File: config.mk
export PLATFORM = ihp-sg13g2
export DESIGN_NAME = enigma_step_controller_flat
export DESIGN_NICKNAME = d
export VERILOG_FILES = /design/src/rtl/enigma_pkg.sv /design/src/rtl/enigma_step_controller_if.sv /design/src/rtl/enigma_step_logic.sv /design/src/rtl/enigma_step_controller.sv /design/src/flat_wrapper.sv
export SDC_FILE = /design/constraint.sdc
export NUM_CORES = 1
export LEC_CHECK = 0
export BUFFER_PORTS_ARGS = -buffer_cell sg13g2_buf_4
export CAP_MARGIN = 10
export CORE_MARGIN = 35
export CORE_UTILIZATION = 55
export CTS_BUF_LIST = sg13g2_buf_4 sg13g2_buf_8
export DETAILED_ROUTE_END_ITERATION = 16
export PLACE_DENSITY = 0.81
export SETUP_SLACK_MARGIN = 0.2
export SLEW_MARGIN = 10
export SYNTH_ARGS = -nofsm -noshare
export SYNTH_HDL_FRONTEND = slang
export SYNTH_HIERARCHICAL = 1
export SYNTH_SLANG_ARGS = --single-unit
File: constraint.sdc
create_clock -name clock -period 1.5 [get_ports clock]
set_input_delay 0.075 -clock clock [delete_from_list [all_inputs] [get_ports clock]]
set_output_delay 0.075 -clock clock [all_outputs]
set_load 0.01 [all_outputs]
File: src/rtl/enigma_pkg.sv
// Shared constants, FSM encoding and position helper for the rotor stepping controller.
package enigma_pkg;

    localparam logic [4:0] A = 5'd0;
    localparam logic [4:0] B = 5'd1;
    localparam logic [4:0] C = 5'd2;
    localparam logic [4:0] D = 5'd3;
    localparam logic [4:0] E = 5'd4;
    localparam logic [4:0] F = 5'd5;
    localparam logic [4:0] G = 5'd6;
    localparam logic [4:0] H = 5'd7;
    localparam logic [4:0] I = 5'd8;
    localparam logic [4:0] J = 5'd9;
    localparam logic [4:0] K = 5'd10;
    localparam logic [4:0] L = 5'd11;
    localparam logic [4:0] M = 5'd12;
    localparam logic [4:0] N = 5'd13;
    localparam logic [4:0] O = 5'd14;
    localparam logic [4:0] P = 5'd15;
    localparam logic [4:0] Q = 5'd16;
    localparam logic [4:0] R = 5'd17;
    localparam logic [4:0] S = 5'd18;
    localparam logic [4:0] T = 5'd19;
    localparam logic [4:0] U = 5'd20;
    localparam logic [4:0] V = 5'd21;
    localparam logic [4:0] W = 5'd22;
    localparam logic [4:0] X = 5'd23;
    localparam logic [4:0] Y = 5'd24;
    localparam logic [4:0] Z = 5'd25;

    localparam logic [4:0] LAST_POS = 5'd25;

    // Notch positions of the historical rotors I, II and III.
    localparam logic [4:0] NOTCH_I   = 5'd16;
    localparam logic [4:0] NOTCH_II  = 5'd4;
    localparam logic [4:0] NOTCH_III = 5'd21;

    typedef enum logic [1:0] {
        ST_IDLE   = 2'd0,
        ST_SETTLE = 2'd1,
        ST_DONE   = 2'd2
    } state_t;

    function automatic logic [4:0] inc_pos(input logic [4:0] p);
        return (p == LAST_POS) ? 5'd0 : p + 5'd1;
    endfunction

endpackage

File: src/rtl/enigma_step_controller_if.sv
// Keypress/load handshake and rotor status bundle between requester and step controller.
// Handshake: a key is accepted on a rising clock edge where key_valid && key_ready;
// key_ready is low whenever load is high or the controller is not idle, and nothing is queued.
interface enigma_step_controller_if;
    import enigma_pkg::*;

    logic       load;
    logic [4:0] load_pos_l;
    logic [4:0] load_pos_m;
    logic [4:0] load_pos_r;
    logic       key_valid;
    logic       key_ready;
    logic [4:0] pos_l;
    logic [4:0] pos_m;
    logic [4:0] pos_r;
    logic       step_l;
    logic       step_m;
    logic       step_r;
    logic       enc_strobe;
    logic       busy;
    logic       cfg_err;
    state_t     state;

    modport master (
        output load, load_pos_l, load_pos_m, load_pos_r, key_valid,
        input  key_ready, pos_l, pos_m, pos_r, step_l, step_m, step_r,
               enc_strobe, busy, cfg_err, state
    );

    modport slave (
        input  load, load_pos_l, load_pos_m, load_pos_r, key_valid,
        output key_ready, pos_l, pos_m, pos_r, step_l, step_m, step_r,
               enc_strobe, busy, cfg_err, state
    );

endinterface

File: src/rtl/enigma_step_logic.sv
// Ratchet and double-step decision for one keypress, from pre-step rotor positions.
module enigma_step_logic
    import enigma_pkg::*;
#(
    parameter logic [4:0] NOTCH_R = NOTCH_III,
    parameter logic [4:0] NOTCH_M = NOTCH_II
) (
    input  logic [4:0] i_pos_l,
    input  logic [4:0] i_pos_m,
    input  logic [4:0] i_pos_r,
    output logic [4:0] o_next_l,
    output logic [4:0] o_next_m,
    output logic [4:0] o_next_r,
    output logic       o_step_l,
    output logic       o_step_m,
    output logic       o_step_r
);

    always_comb begin
        o_step_r = 1'b1;
        // A middle rotor sitting on its notch drags itself and the left rotor along.
        o_step_l = (i_pos_m == NOTCH_M);
        o_step_m = (i_pos_r == NOTCH_R) || (i_pos_m == NOTCH_M);
        o_next_r = inc_pos(i_pos_r);
        o_next_m = o_step_m ? inc_pos(i_pos_m) : i_pos_m;
        o_next_l = o_step_l ? inc_pos(i_pos_l) : i_pos_l;
    end

endmodule

File: src/rtl/enigma_step_controller.sv
// Owns the three rotor positions: steps them per keypress, waits for the scrambler to settle, strobes.
module enigma_step_controller
    import enigma_pkg::*;
#(
    parameter logic [4:0]  NOTCH_R       = NOTCH_III,
    parameter logic [4:0]  NOTCH_M       = NOTCH_II,
    parameter int unsigned SETTLE_CYCLES = 2
) (
    input  logic                       clock,
    input  logic                       resetn,
    enigma_step_controller_if.slave    bus
);

    localparam logic [3:0] CNT_INIT = 4'(SETTLE_CYCLES - 1);

    state_t     r_state;
    state_t     w_state_next;
    logic [3:0] r_cnt;
    logic [3:0] w_cnt_next;

    logic [4:0] r_pos_l;
    logic [4:0] r_pos_m;
    logic [4:0] r_pos_r;
    logic       r_step_l;
    logic       r_step_m;
    logic       r_step_r;
    logic       r_cfg_err;

    logic       w_key_ready;
    logic       w_accept;
    logic       w_load_ok;
    logic [4:0] w_next_l;
    logic [4:0] w_next_m;
    logic [4:0] w_next_r;
    logic       w_step_l;
    logic       w_step_m;
    logic       w_step_r;

    assign w_key_ready = (r_state == ST_IDLE) && !bus.load;
    assign w_accept    = bus.key_valid && w_key_ready;
    assign w_load_ok   = (bus.load_pos_l <= LAST_POS) &&
                         (bus.load_pos_m <= LAST_POS) &&
                         (bus.load_pos_r <= LAST_POS);

    enigma_step_logic #(
        .NOTCH_R (NOTCH_R),
        .NOTCH_M (NOTCH_M)
    ) u_step_logic (
        .i_pos_l  (r_pos_l),
        .i_pos_m  (r_pos_m),
        .i_pos_r  (r_pos_r),
        .o_next_l (w_next_l),
        .o_next_m (w_next_m),
        .o_next_r (w_next_r),
        .o_step_l (w_step_l),
        .o_step_m (w_step_m),
        .o_step_r (w_step_r)
    );

    always_ff @(posedge clock or negedge resetn) begin
        if (!resetn) begin
            r_state <= ST_IDLE;
            r_cnt   <= 4'd0;
        end else begin
            r_state <= w_state_next;
            r_cnt   <= w_cnt_next;
        end
    end

    always_comb begin
        w_state_next = r_state;
        w_cnt_next   = r_cnt;
        if (bus.load) begin
            // Any load, good or bad, aborts the keypress in flight.
            w_state_next = ST_IDLE;
        end else begin
            case (r_state)
                ST_IDLE: begin
                    if (w_accept) begin
                        w_state_next = ST_SETTLE;
                        w_cnt_next   = CNT_INIT;
                    end
                end
                ST_SETTLE: begin
                    if (r_cnt == 4'd0) begin
                        w_state_next = ST_DONE;
                    end else begin
                        w_cnt_next = r_cnt - 4'd1;
                    end
                end
                ST_DONE: begin
                    w_state_next = ST_IDLE;
                end
                default: begin
                    w_state_next = ST_IDLE;
                end
            endcase
        end
    end

    always_ff @(posedge clock or negedge resetn) begin
        if (!resetn) begin
            r_pos_l   <= 5'd0;
            r_pos_m   <= 5'd0;
            r_pos_r   <= 5'd0;
            r_step_l  <= 1'b0;
            r_step_m  <= 1'b0;
            r_step_r  <= 1'b0;
            r_cfg_err <= 1'b0;
        end else begin
            r_step_l <= 1'b0;
            r_step_m <= 1'b0;
            r_step_r <= 1'b0;
            if (bus.load) begin
                if (w_load_ok) begin
                    r_pos_l   <= bus.load_pos_l;
                    r_pos_m   <= bus.load_pos_m;
                    r_pos_r   <= bus.load_pos_r;
                    r_cfg_err <= 1'b0;
                end else begin
                    r_cfg_err <= 1'b1;
                end
            end else if (w_accept) begin
                r_pos_l  <= w_next_l;
                r_pos_m  <= w_next_m;
                r_pos_r  <= w_next_r;
                r_step_l <= w_step_l;
                r_step_m <= w_step_m;
                r_step_r <= w_step_r;
            end
        end
    end

    assign bus.key_ready  = w_key_ready;
    assign bus.pos_l      = r_pos_l;
    assign bus.pos_m      = r_pos_m;
    assign bus.pos_r      = r_pos_r;
    assign bus.step_l     = r_step_l;
    assign bus.step_m     = r_step_m;
    assign bus.step_r     = r_step_r;
    // A load arriving in the DONE cycle suppresses the strobe it is aborting.
    assign bus.enc_strobe = (r_state == ST_DONE) && !bus.load;
    assign bus.busy       = (r_state != ST_IDLE);
    assign bus.cfg_err    = r_cfg_err;
    assign bus.state      = r_state;

endmodule

File: src/flat_wrapper.sv
// flat-port wrapper written by rule: the top's interface ports become plain ports
module enigma_step_controller_flat import enigma_pkg::*;
#(
    parameter logic [4:0]  NOTCH_R       = NOTCH_III,
    parameter logic [4:0]  NOTCH_M       = NOTCH_II,
    parameter int unsigned SETTLE_CYCLES = 2
)
  (clock, resetn, bus_load, bus_load_pos_l, bus_load_pos_m, bus_load_pos_r, bus_key_valid, bus_key_ready, bus_pos_l, bus_pos_m, bus_pos_r, bus_step_l, bus_step_m, bus_step_r, bus_enc_strobe, bus_busy, bus_cfg_err, bus_state);
  enigma_step_controller_if bus_i ();
  input  logic clock;
  input  logic resetn;
  input wire logic [$bits(bus_i.load)-1:0] bus_load;
  input wire logic [$bits(bus_i.load_pos_l)-1:0] bus_load_pos_l;
  input wire logic [$bits(bus_i.load_pos_m)-1:0] bus_load_pos_m;
  input wire logic [$bits(bus_i.load_pos_r)-1:0] bus_load_pos_r;
  input wire logic [$bits(bus_i.key_valid)-1:0] bus_key_valid;
  output wire logic [$bits(bus_i.key_ready)-1:0] bus_key_ready;
  output wire logic [$bits(bus_i.pos_l)-1:0] bus_pos_l;
  output wire logic [$bits(bus_i.pos_m)-1:0] bus_pos_m;
  output wire logic [$bits(bus_i.pos_r)-1:0] bus_pos_r;
  output wire logic [$bits(bus_i.step_l)-1:0] bus_step_l;
  output wire logic [$bits(bus_i.step_m)-1:0] bus_step_m;
  output wire logic [$bits(bus_i.step_r)-1:0] bus_step_r;
  output wire logic [$bits(bus_i.enc_strobe)-1:0] bus_enc_strobe;
  output wire logic [$bits(bus_i.busy)-1:0] bus_busy;
  output wire logic [$bits(bus_i.cfg_err)-1:0] bus_cfg_err;
  output wire logic [$bits(bus_i.state)-1:0] bus_state;
  assign bus_i.load = bus_load;
  assign bus_i.load_pos_l = bus_load_pos_l;
  assign bus_i.load_pos_m = bus_load_pos_m;
  assign bus_i.load_pos_r = bus_load_pos_r;
  assign bus_i.key_valid = bus_key_valid;
  assign bus_key_ready = bus_i.key_ready;
  assign bus_pos_l = bus_i.pos_l;
  assign bus_pos_m = bus_i.pos_m;
  assign bus_pos_r = bus_i.pos_r;
  assign bus_step_l = bus_i.step_l;
  assign bus_step_m = bus_i.step_m;
  assign bus_step_r = bus_i.step_r;
  assign bus_enc_strobe = bus_i.enc_strobe;
  assign bus_busy = bus_i.busy;
  assign bus_cfg_err = bus_i.cfg_err;
  assign bus_state = bus_i.state;
  enigma_step_controller #(.NOTCH_R(NOTCH_R), .NOTCH_M(NOTCH_M), .SETTLE_CYCLES(SETTLE_CYCLES)) u_core (.clock(clock), .resetn(resetn), .bus(bus_i));
endmodule
* Word level (Yosys, flattened, before mapping) *
Index checks and enable logic that the tools add are counted.

storage, ports and cells
  register bits after elaboration = 25
  word-level logic and storage cells = 76
  input port bits = 19
  output and inout port bits = 24

cells by class
  $lt $le $gt $ge = 3
  mux-type cells = 28
  bitwise operators = 1
  reductions and logical operators = 19
  $add $sub $neg = 4
  equality and inequality tests = 12

operators with widths
  operator                                               count
  2-to-1 mux 5 bit                                       14
  == test 5 bit, second input constant                   4
  adder 5 x 1 -> 5 bit, second input constant            3
  <= comparator 5 bit, second input constant             3
  nonzero test 2 bit                                     5
  2-to-1 mux 4 bit                                       2
  one-hot mux 4 bit (2 select lines)                     1
  2-to-1 mux 1 bit                                       7
  2-to-1 mux 2 bit                                       3
  inequality test 3 x 2 -> 1 bit, second input constant  2
  AND reduction 3 bit                                    2
  == test 5 x 3 -> 1 bit, second input constant          1
  logical AND 1 bit                                      5
  zero test 4 bit                                        1
  inequality test 2 x 1 -> 1 bit, second input constant  2
  one-hot mux 2 bit (2 select lines)                     1
  AND reduction 2 bit                                    2
  AND reduction 4 bit                                    1
  subtractor 4 x 1 -> 4 bit, second input constant       1
  == test 2 x 1 -> 1 bit, second input constant          1
  == test 2 bit, second input constant                   1
  zero test 2 bit                                        1
  inequality test 2 bit, second input constant           1
  zero test 1 bit                                        1
  other kinds (2)                                        2

* Logic depth before layout (Yosys ltp) *
Gate-level depths: netlist of the first run.

  word-level depth = 6
  gate-level depth with buffers = 8

* Hierarchy *
The synthesis of the first run kept the hierarchy.

by module, submodules not included
  module                  cells each  area an instance (µm²)  times used
  enigma_step_controller  164         2,565.5                 1
  enigma_step_logic       72          723.8                   1

* Worst setup path after synthesis of the first run *
No wires, ideal clock.

  kind = reg-to-reg
  start = reg u_core.r_pos_m[1] (netlist: u_core/bus.pos_m[1])
  end = reg u_core.r_pos_l[3] (netlist: u_core/bus.pos_l[3])
  arrival = 1,041 ps
  slack = 321 ps
  stages on the path, launching flop included = 8
  library setup time = 138 ps
  buffers on the path = 0
  clock period less this slack = 1,179 ps
  cells stage by stage = dfrbpq_1 nand2b_2 nor4_2 nand3_1 a22oi_1 inv_1 mux2_1 a221oi_1

between the ends
  cells in the longest elaborated chain, start to end = 3

RTL lines
  what                                  line                           text
  start, declared                       enigma_step_controller.sv:22   logic [4:0] r_pos_m;
  start signal, assigned                enigma_step_controller.sv:117  r_pos_m <= bus.load_pos_m;
  start signal, assigned                enigma_step_controller.sv:125  r_pos_m <= w_next_m;
  == test 5 x 3 -> 1 bit                enigma_step_logic.sv:22        o_step_l = (i_pos_m == NOTCH_M);
  nonzero test 2 bit (no source line)   -
  AND reduction 3 bit (no source line)  -
  end signal, assigned                  enigma_step_controller.sv:116  r_pos_l <= bus.load_pos_l;
  end signal, assigned                  enigma_step_controller.sv:124  r_pos_l <= w_next_l;
  end, declared                         enigma_step_controller.sv:21   logic [4:0] r_pos_l;

Every way passes these cells.
A chain may end at the register's enable or synchronous reset.

* Final worst setup path of the first run *
  start = reg u_core.r_pos_m[1] (netlist: u_core/bus.pos_m[1])
  end = reg u_core.r_pos_l[0] (netlist: u_core/bus.pos_l[0])

between the ends
  cells in the longest elaborated chain, start to end = 3

RTL lines
  what                                  line                          text
  == test 5 x 3 -> 1 bit                enigma_step_logic.sv:22
  net u_core.w_step_l                   enigma_step_controller.sv:35  logic w_step_l;
  nonzero test 2 bit (no source line)   -
  AND reduction 3 bit (no source line)  -

The timed path passes the listed nets, and every way through them passes these cells.

==> results of run 1 <==
-- per-layer routing --
| metal | GRT usage (%) | routed length [µm] |
|---|---|---|
| Metal2 | 11.4 | 3870 |
| Metal5 | 0 | 0 |
| Metal3 | 6.70 | 3020 |
| Metal4 | 0 | 274 |
-- kinds of logic (layout without fill, tap and decap cells) --
family,Yosys count,count (layout),synth area share (%)
AOI/OAI and AO/OA,38,38,13.5
xor gates and xnor gates,4,4,1.77
buffers and inverters,64,126,13.0
DFF,25,25,37.2
muxes,18,18,10.0
other,1,1,0.221
and+or+nand+nor,86,86,24.3
-- flip-flops by register name, summed over array words and instances (netlist names) --
name                count
u_core/bus.pos_l        5
u_core/bus.pos_m        5
u_core/bus.pos_r        5
u_core/r_cnt            4
u_core/bus.state        2
u_core/bus.cfg_err      1
u_core/bus.step_l       1
u_core/bus.step_m       1
u_core/bus.step_r       1
-- cells in the final DEF (no fill, tap or decap) --
master,n
nand4_1,2
and4_2,1
buf_2,3
a22oi_1,6
nor4_2,2
mux2_2,2
nand3b_1,3
xor2_1,1
a21oi_1,3
tiehi,1
nand2_2,1
nand2_1,8
nor2_1,24
or2_1,3
dfrbpq_1,25
mux2_1,16
buf_4,47
o21ai_1,13
and2_1,8
nor2b_1,7
nand3_1,5
buf_1,20
and4_1,1
nor3_2,1
inv_1,56
a21oi_2,1
nor3_1,5
xnor2_1,3
and3_1,3
nand2b_2,1
a221oi_1,15
nand2b_1,11
-- final cells by class --
class | count | share of cell area (%)
clock inverters | 3 | 0.406
multi-input cells | 146 | 40.6
tie cells | 1 | 0.180
flip-flops and latches | 25 | 30.4
clock buffers | 5 | 1.80
inverters | 53 | 7.17
repair buffers | 65 | 19.4
-- worst register-to-register path: stages, from the launching register on --
cell	delay [ns]
dfrbpq_1	0.23
nand2b_2	0.16
nor3_1	0.13
nor2b_1	0.20
xor2_1	0.13
inv_1	0.04
mux2_1	0.11
a221oi_1	0.08
-- worst paths after layout --
path	startpoint	to	depth (start not counted)
max	u_core/bus.pos_m[1]	u_core/bus.pos_l[0]	7
min	bus_load_pos_r[4]	u_core/bus.pos_r[4]	3
max reg2reg	u_core/bus.pos_m[1]	u_core/bus.pos_l[0]	7
min reg2reg	u_core/r_cnt[3]	u_core/r_cnt[3]	1
max in group asynchronous	resetn	u_core/bus.step_l	2
min in group asynchronous	resetn	u_core/bus.pos_m[0]	1
-- Yosys cell counts, types with 2 or more instances --
library cell and count:
or2_1 3, and2_1 8, buf_4 3, nand3b_1 3, dfrbpq_1 25, nor2b_1 7, buf_2 2, mux2_1 16
o21ai_1 13, nor4_2 2, nand2b_1 11, mux2_2 2, nor2_1 24, nand2_1 8, a21oi_1 3, and3_1 3
buf_1 4, a221oi_1 15, nand4_1 2, nand3_1 5, nor3_1 5, xnor2_1 3, buf_8 2, a22oi_1 6
inv_1 53
-- power by group through the flow --
stage | Sequential [W] | Combinational, W | Clock, W
final | 0.00124 | 0.000892 | 0.000281
after global routing | 0.00126 | 0.000993 | 0.000308
after CTS | 0.00124 | 0.000899 | 0.000288
after detailed placement | 0.00125 | 0.000896 | 0
after global placement | 0.00125 | 0.000876 | 0
after floorplan | 0.00126 | 0.000515 | 0
-- what timing repair did --
action	4_1_cts	5_1_grt
setup endpoints to repair	0	8
setup buffers	0	3
resized for setup	0	1
-- stage by stage --
step	std cells	area (µm²)	total power (W)
after global placement	287	3910	0.00212
after global routing	298	4020	0.00256
after CTS	295	4000	0.00242
after floorplan	236	3290	0.00178
final	298	4020	0.00241
after detailed placement	287	3910	0.00215
==> impl_metrics.csv, run 1 <==
group,metric,value,unit
timing,worst_slew_pin_slew,0.263,ns
routing,routed_wl,7170,µm
pwr,switchingPower,0.000725,W
setup_path,critPathSlowestCell,"dfrbpq_1",
layout,fin_nets,316,
layout,insertedDiodeCount,0,
global_routing,overflow,0,
placed_design,hpwl,5890,µm
die,taps,0,
pwr,pwr-share-seq,51.3,%
yosys,syn_nets,255,
setup_path,crit_chain,"nand2b_2 -> nor3_1 -> nor2b_1 -> xor2_1 -> inv_1 -> mux2_1 -> a221oi_1",
global_routing,grt_first_pass_wirelength,10900,µm
clocking,cts_buffers,5,
die,die_h,147,µm
setup_path,rrSetupSlack,0.28,ns
yosys,synth-main-ff-cell,"dfrbpq_1",
setup_path,path_delay_family,"simple AND/OR/NAND/NOR gates",
outcome,status,"finished clean",
setup_path,cp-start-kind,"register",
setup_path,critical_path_buf_inv_count,1,
flow_run,drv_cap,0,
yosys,yosys_register_bits,25,
worst_hold_path,hold_class,"input port to register",
yosys,syn-cell-area,3290,µm²
yosys,synth-seq-area-share,37.2,%
layout,utilization,72.5,%
clocking,cts_root_buffer,"buf_4",
yosys,yosysWarnings,5,
clocking,htreeDepth,2,
clocking,ctsHoldBuffers,0,
yosys,yosys.area.top_type,"dfrbpq_1",
yosys,netlist.area_leader.share,37.2,%
timing,finalSetupViolCount,0,
layout,multi_input_area,1630,µm²
timing,drv_slew,0,
timing,setup_ws,0.285,ns
timing,slew_headroom,89.5,%
placed_design,place_ws,0.240,ns
die,rows,19,
pwr,power_density,599,nW/µm²
timing,rsz0062_at_grt,"no",
global_routing,grt_max_degree,9,
setup_path,slowest_delay,0.23,ns
timing,finalSetupTns,0,ns
layout,fill_cells,273,
placed_design,portBuffers,42,
clocking,insertion_delay,0.19,ns
routing,drc,0,
layout,seqCellArea,1220,µm²
layout,syn2layout_area_growth,22.3,%
yosys,syn_inst,236,
die,die_w,147,µm
pwr,switching_share,30.1,%
timing,finalHoldViolations,0,
clocking,clk_pin_slew,0.05,ns
setup_path,cp.arrival,1.27,ns
setup_path,worstSetupPathType,"register to register",
routing,first_pass_iters,4,
routing,vias_per_cell,5.84,
timing,period_minus_slack,1.22,ns
die,die_area,21700,µm²
yosys,avgSynthCellArea,13.9,µm²
placed_design,place_congestion,0.505,
pwr,pwr-share-clk,11.7,%
pwr,p_leak,121,nW
timing,drv_fanout,0,
die,io_pins,43,
timing,finalClockSkew,0.00285,ns
pwr,vdd_drop_max,7.22,mV
timing,fmax,0.823,GHz
timing,fin_crit_sh,81.0,%
setup_path,required,1.56,ns
clocking,cts_buffer_depth,2,
die,start_util,59.3,%
global_routing,grt_pass1_vias,1660,
setup_path,critPathMaxFanout,6,
timing,hold_ws,0.0536,ns
routing,ant_nets,0,
yosys,yosys-top-cells-area,"dfrbpq_1 (37%), mux2_1 (8.8%), inv_1 (8.8%), a221oi_1 (6.6%), nor2_1 (5.3%)",
routing,drt-initial-drc-count,102,
global_routing,gr-usage-all-layers,4.41,%
pwr,pwr-share-comb,37.0,%
yosys,yosys.cell_types.count,33,
pwr,intPower,0.00169,W
routing,post_drt_wl_per_cell,24.1,µm
clocking,clock-sinks,25,
routing,num_vias,1740,
layout,drive_above_1_share,19.8,%
setup_path,end_kind,"register",
global_routing,antenna_found_initial,0,
die,core,5550,µm²
clocking,cts_tree,"built",
(Power assumes the default switching activity.)
==> run 2: changes to the inputs <==
==> constraint.sdc (replaced) <==
create_clock -name clock -period 1.25 [get_ports clock]
set_input_delay 0.0625 -clock clock [delete_from_list [all_inputs] [get_ports clock]]
set_output_delay 0.0625 -clock clock [all_outputs]
set_load 0.01 [all_outputs]
==> run 2 against run 1 <==
Net effect: critical path depth grew 1; flip-flop and latch count did not move; power increased by 26%; largest cell class unchanged; setup slack got worse by 0.16 ns; largest power group unchanged; fmax up 8.4%; clock power increased by 17%; clock-buffer cell count unchanged; utilization rose by 4.9 points; sequential share of layout area is 1.5 points lower.
==> impl_metrics.csv, run 2 (same netlist as run 1, synthesis figures left out) <==
group,metric,value,unit
outcome,status,"finished clean",
routing,drt-initial-drc-count,179,
timing,fin_crit_sh,89.7,%
setup_path,worstSetupPathType,"register to register",
clocking,clk_pin_slew,0.05,ns
timing,fmax,0.892,GHz
die,core,5550,µm²
global_routing,antenna_found_initial,0,
die,io_pins,43,
die,die_area,21700,µm²
routing,routed_wl,7620,µm
global_routing,gr-usage-all-layers,4.54,%
setup_path,critPathSlowestCell,"dfrbpq_2",
pwr,finalPower,0.00305,W
clocking,cts_root_buffer,"buf_4",
placed_design,placedCellCount,295,
timing,slew_headroom,89.4,%
setup_path,cp-start-kind,"register",
placed_design,hpwl,5920,µm
pwr,vdd_drop_max,4.51,mV
clocking,insertion_delay,0.19,ns
timing,finalSetupViolCount,0,
timing,period_minus_slack,1.12,ns
timing,finalHoldViolations,0,
layout,layout_common_cells,"inv_1 (55), buf_4 (50), buf_1 (30)",
die,die_h,147,µm
timing,finalSetupTns,0,ns
setup_path,crit_start,"u_core/bus.pos_m[0]",
timing,finalClockSkew,0.00348,ns
routing,ant_nets,0,
timing,drv_fanout,0,
placed_design,portBuffers,42,
timing,drv_slew,0,
placed_design,place_ws,0.0607,ns
setup_path,r2r_start,"u_core/bus.pos_m[0]",
timing,rsz0062_at_grt,"yes",
setup_path,required,1.31,ns
die,start_util,59.3,%
pwr,power_density,710,nW/µm²
worst_hold_path,hold_class,"input port to register",
routing,num_vias,1853,
flow_run,drv_cap,0,
placed_design,placed_area,3990,µm²
placed_design,place_congestion,0.506,
die,die_w,147,µm
die,rows,19,
routing,vias_per_cell,5.81,
global_routing,grt_pass1_vias,1696,
clocking,cts_buffers,5,
layout,mostFrequentLayoutCell,"inv_1",
clocking,clock-sinks,25,
layout,fin_nets,337,
clocking,cts_tree,"built",
layout,seqCellArea,1240,µm²
setup_path,cp.arrival,1.18,ns
routing,post_drt_wl_per_cell,23.9,µm
routing,drc,0,
layout,multi_input_area,1650,µm²
setup_path,slowest_delay,0.20,ns
global_routing,grt_first_pass_wirelength,11200,µm
setup_path,critPathMaxFanout,5,
pwr,p_leak,111,nW
layout,fin_area,4290,µm²
clocking,ctsHoldBuffers,0,
clocking,htreeDepth,2,
die,taps,0,
timing,worst_slew_pin_slew,0.267,ns
global_routing,grt_max_degree,9,
layout,insertedDiodeCount,0,
routing,first_pass_iters,4,
setup_path,end_kind,"register",
layout,instances_no_fill,319,
clocking,cts_buffer_depth,2,
worst_hold_path,hold_path.startpoint,"bus_load_pos_r[4]",
timing,setup_ws,0.129,ns
layout,syn2layout_area_growth,30.6,%
layout,fill_cells,248,
layout,drive_above_1_share,26.6,%
global_routing,overflow,0,
setup_path,crit_chain,"nand2b_1 -> nor4_2 -> buf_2 -> nand2_1 -> xnor2_1 -> inv_1 -> mux2_1 -> a221oi_1",
[run 2: cell types whose count changed in the layout (fill, tap and decap cells not counted), moves of 3 or more]
cell | before | now
buf_1 | 20 | 30
buf_2 | 3 | 8
buf_4 | 47 | 50
buf_8 | 0 | 3
dfrbpq_1 | 25 | 16
dfrbpq_2 | 0 | 9
[run 2: metrics by stage]
step	utilization (%)	hold slack [ns]
6_report	77.4	0.0445
5_1_grt	77.4	0.0275
4_1_cts	75.4	0.0359
3_5_place_dp	71.8	0.245
3_3_place_gp	71.8	0.246
2_1_floorplan	-	0.157
[run 2: path summary, 6_finish.rpt]
check	endpoint	depth (start not counted)	slack (ns)
worst min register to register	u_core/r_cnt[3]	1	0.31
min in group asynchronous	u_core/r_cnt[1]	1	0.08
worst max register to register	u_core/bus.pos_l[2]	8	0.13
worst min-delay path	u_core/bus.pos_r[4]	3	0.04
max in group asynchronous	u_core/bus.pos_m[1]	2	0.91
worst max-delay path	u_core/bus.pos_l[2]	8	0.13
[run 2: report_power, final]
part	internal (W)	switching [W]
Sequential	0.00133	0.000134
Combinational	0.000653	0.000595
Clock	0.000155	0.000175
Total	0.00214	0.000904
[run 2: worst max-delay path: cells and delay by family, from the launching register on]
| family | cells | cell delay [ns] |
|---|---|---|
| multiplexers | 1 | 0.11 |
| AND/OR/NAND/NOR | 3 | 0.33 |
| XOR/XNOR | 1 | 0.08 |
| flip-flops | 1 | 0.20 |
| buffers and inverters | 2 | 0.18 |
| AO/OA/AOI/OAI | 1 | 0.08 |
[run 2: what timing repair did]
item                       CTS  global route
setup endpoints to repair   15            18
gates resized for setup     13            12
setup buffers                7             9
pin swaps                    4             7
[run 2: layer usage]
| metal | vias up | wire [µm] | GRT usage, % |
|---|---|---|---|
| Metal1 | 958 | - | - |
| Metal2 | 807 | 3770 | 10.9 |
| Metal3 | 88 | 3390 | 7.54 |
| Metal4 | 0 | 462 | 0 |
| Metal5 | - | 0 | 0 |
[run 2: cell type report]
type | instances | area share (%)
tie | 1 | 0.169
inverter | 53 | 6.76
clock buffer | 5 | 1.69
sequential | 25 | 28.9
multi-input combinational | 146 | 38.5
clock inverter | 3 | 0.380
timing repair buffer | 86 | 23.6
==> run 3: changes to the inputs <==
--- a/config.mk
+++ b/config.mk
@@ -5,6 +5,7 @@
 export SDC_FILE = /design/constraint.sdc
 export NUM_CORES = 1
 export LEC_CHECK = 0
+export ABC_AREA = 1
 export BUFFER_PORTS_ARGS = -buffer_cell sg13g2_buf_4
 export CAP_MARGIN = 10
 export CORE_MARGIN = 35
==> run 3 against run 2 <==
Net effect: critical endpoint is now u_core/bus.pos_m[3]; utilization grew 0.35 points; synthesized cell count grew 0.42%; power grew 6.9%; sequential share of layout area grew 0.70 points; non-clock buffer count grew 5; die area shrank 2.6%; final cell count grew 2.5%; clock-buffer cell count is the same; clock skew is essentially flat; flip-flop and latch count is the same.
==> impl_metrics.csv, run 3 <==
group,metric,value,unit
outcome,status,"finished clean",
die,start_util,58.1,%
yosys,syn_inst,237,
clocking,cts_root_buffer,"buf_4",
placed_design,hpwl,5740,µm
clocking,cts_buffers,5,
pwr,power_density,779,nW/µm²
layout,fill_cells,272,
global_routing,gr-usage-all-layers,4.47,%
setup_path,crit_chain,"buf_1 -> nor4_1 -> nand2_1 -> o21ai_1 -> nor2_1 -> o21ai_1 -> nand2b_1 -> nand2_1",
global_routing,overflow,0,
layout,utilization,77.7,%
yosys,syn-cell-area,3120,µm²
flow_run,drv_cap,0,
die,die_h,145,µm
global_routing,grt_first_pass_wirelength,11000,µm
routing,drc,0,
die,die_area,21100,µm²
clocking,htreeDepth,2,
routing,first_pass_iters,4,
timing,period_minus_slack,1.17,ns
timing,finalHoldViolations,0,
die,die_w,145,µm
setup_path,critPathMaxFanout,5,
routing,num_vias,1784,
routing,ant_nets,0,
yosys,synth-main-ff-cell,"dfrbpq_1",
clocking,insertion_delay,0.20,ns
timing,slew_headroom,90.1,%
yosys,synth.most_common_cell,"nand2_1",
timing,finalSetupTns,0,ns
yosys,yosys-top-cells-area,"dfrbpq_1 (39%), nand2_1 (9.1%), nand3_1 (7.5%), nand2b_1 (6.1%), nor2_1 (6.0%)",
yosys,yosys_register_bits,25,
timing,fin_crit_sh,93.5,%
yosys,avgSynthCellArea,13.2,µm²
timing,fmax,0.856,GHz
timing,hold_ws,0.0792,ns
die,io_pins,43,
die,rows,19,
clocking,clock-sinks,25,
layout,drive_above_1_share,31.2,%
setup_path,critical_path_buf_inv_count,1,
pwr,p_leak,99.0,nW
layout,mostFrequentLayoutCell,"buf_4",
global_routing,grt_pass1_vias,1670,
routing,vias_per_cell,5.46,
yosys,yosysWarnings,5,
layout,syn2layout_area_growth,33.8,%
setup_path,critPathSlowestCell,"nor4_1",
die,core,5380,µm²
setup_path,slowest_delay,0.26,ns
routing,post_drt_wl_per_cell,22.8,µm
placed_design,place_congestion,0.509,
setup_path,path_delay_family,"simple AND/OR/NAND/NOR gates",
yosys,synth-seq-area-share,39.2,%
timing,worst_slew_pin_slew,0.249,ns
clocking,cts_tree,"built",
yosys,synth.cells.most_frequent,"nand2_1 (39), nand3_1 (26), nor2_1 (26), dfrbpq_1 (25), nand2b_1 (21)",
timing,drv_fanout,0,
setup_path,cp.arrival,1.25,ns
global_routing,antenna_found_initial,0,
timing,drv_slew,0,
yosys,netlist.area_leader.share,39.2,%
global_routing,grt_max_degree,9,
timing,finalSetupViolCount,0,
worst_hold_path,hold_class,"input port to asynchronous set/reset pin",
clocking,clk_pin_slew,0.05,ns
yosys,syn_nets,256,
setup_path,cp-start-kind,"register",
setup_path,required,1.33,ns
pwr,finalPower,0.00326,W
layout,insertedDiodeCount,0,
layout,fin_nets,345,
layout,layout_common_cells,"buf_4 (48), buf_1 (40), nand2_1 (37)",
setup_path,worstSetupPathType,"register to register",
clocking,cts_buffer_depth,2,
routing,routed_wl,7460,µm
setup_path,end_kind,"register",
timing,finalClockSkew,0.00363,ns
die,taps,0,
routing,drt-initial-drc-count,109,
timing,rsz0062_at_grt,"yes",
yosys,yosys.area.top_type,"dfrbpq_1",
placed_design,portBuffers,42,
yosys,yosys.cell_types.count,27,
pwr,vdd_drop_max,4.02,mV
run 3: what timing repair did:
| action | CTS | global route |
|---|---|---|
| setup buffers | 6 | 19 |
| endpoints found under the setup margin | 11 | 15 |
| pin swaps | 4 | 5 |
| resized for setup | 7 | 13 |
| hold buffers | 0 | 0 |
run 3: cells by family after synthesis:
logic type | after synthesis | share of synthesized area, %
compound gates | 25 | 7.38
xor+xnor | 4 | 1.86
buf+inv | 29 | 7.08
flops | 25 | 39.2
other cells | 1 | 0.232
simple gates | 153 | 44.3
run 3: worst reg2reg max path: cells and delay by family (launching register included):
kind                   cells  stage delay [ns]
buffers and inverters      1             0.12
AO/OA/AOI/OAI              2             0.15
AND/OR/NAND/NOR            5             0.58
flip-flops                 1             0.20
run 3: routing by layer:
metal	share of wire, %	GRT usage (%)	wire length [µm]
Metal3	43	6.87	3210
Metal4	1.9	0	139
Metal5	0	0	0
Metal2	55	11.5	4110
run 3: final cells by class:
cell class / count / area (µm²) / area share [%]
Sequential cell: 25 / 1240 / 29.6
Tie cell: 1 / 7.26 / 0.174
Clock buffer: 5 / 72.6 / 1.74
Inverter: 20 / 122 / 2.91
Multi-Input combinational cell: 182 / 1720 / 41.2
Clock inverter: 3 / 16.3 / 0.391
Timing Repair Buffer: 91 / 1000 / 24.0
run 3: worst paths after layout:
kind,slack (ns),cells after the start,from,to
max,0.08,8,u_core/bus.pos_m[2],u_core/bus.pos_m[3]
min,0.08,1,resetn,u_core/bus.pos_l[2]
max reg2reg,0.08,8,u_core/bus.pos_m[2],u_core/bus.pos_m[3]
min reg2reg,0.33,2,u_core/r_cnt[2],u_core/r_cnt[2]
max in group asynchronous,0.88,2,resetn,u_core/bus.state[0]
min in group clock,0.10,3,bus_key_valid,u_core/bus.state[0]
run 3: power by group:
part / switching (W) / internal, W / total, W
clock network: 0.000182 / 0.000155 / 0.000337
registers: 0.000170 / 0.00143 / 0.00160
logic: 0.000653 / 0.000668 / 0.00132
total: 0.00101 / 0.00225 / 0.00326
run 3: metrics by stage:
stage / area (µm²) / setup WS [ns] / instances
after global placement: 3840 / 0.104 / 294
after floorplan: 3140 / 0.144 / 237
after global routing: 4180 / -0.00903 / 327
final: 4180 / 0.0811 / 327
after detailed placement: 3840 / 0.0629 / 294
after CTS: 4000 / 0.119 / 308
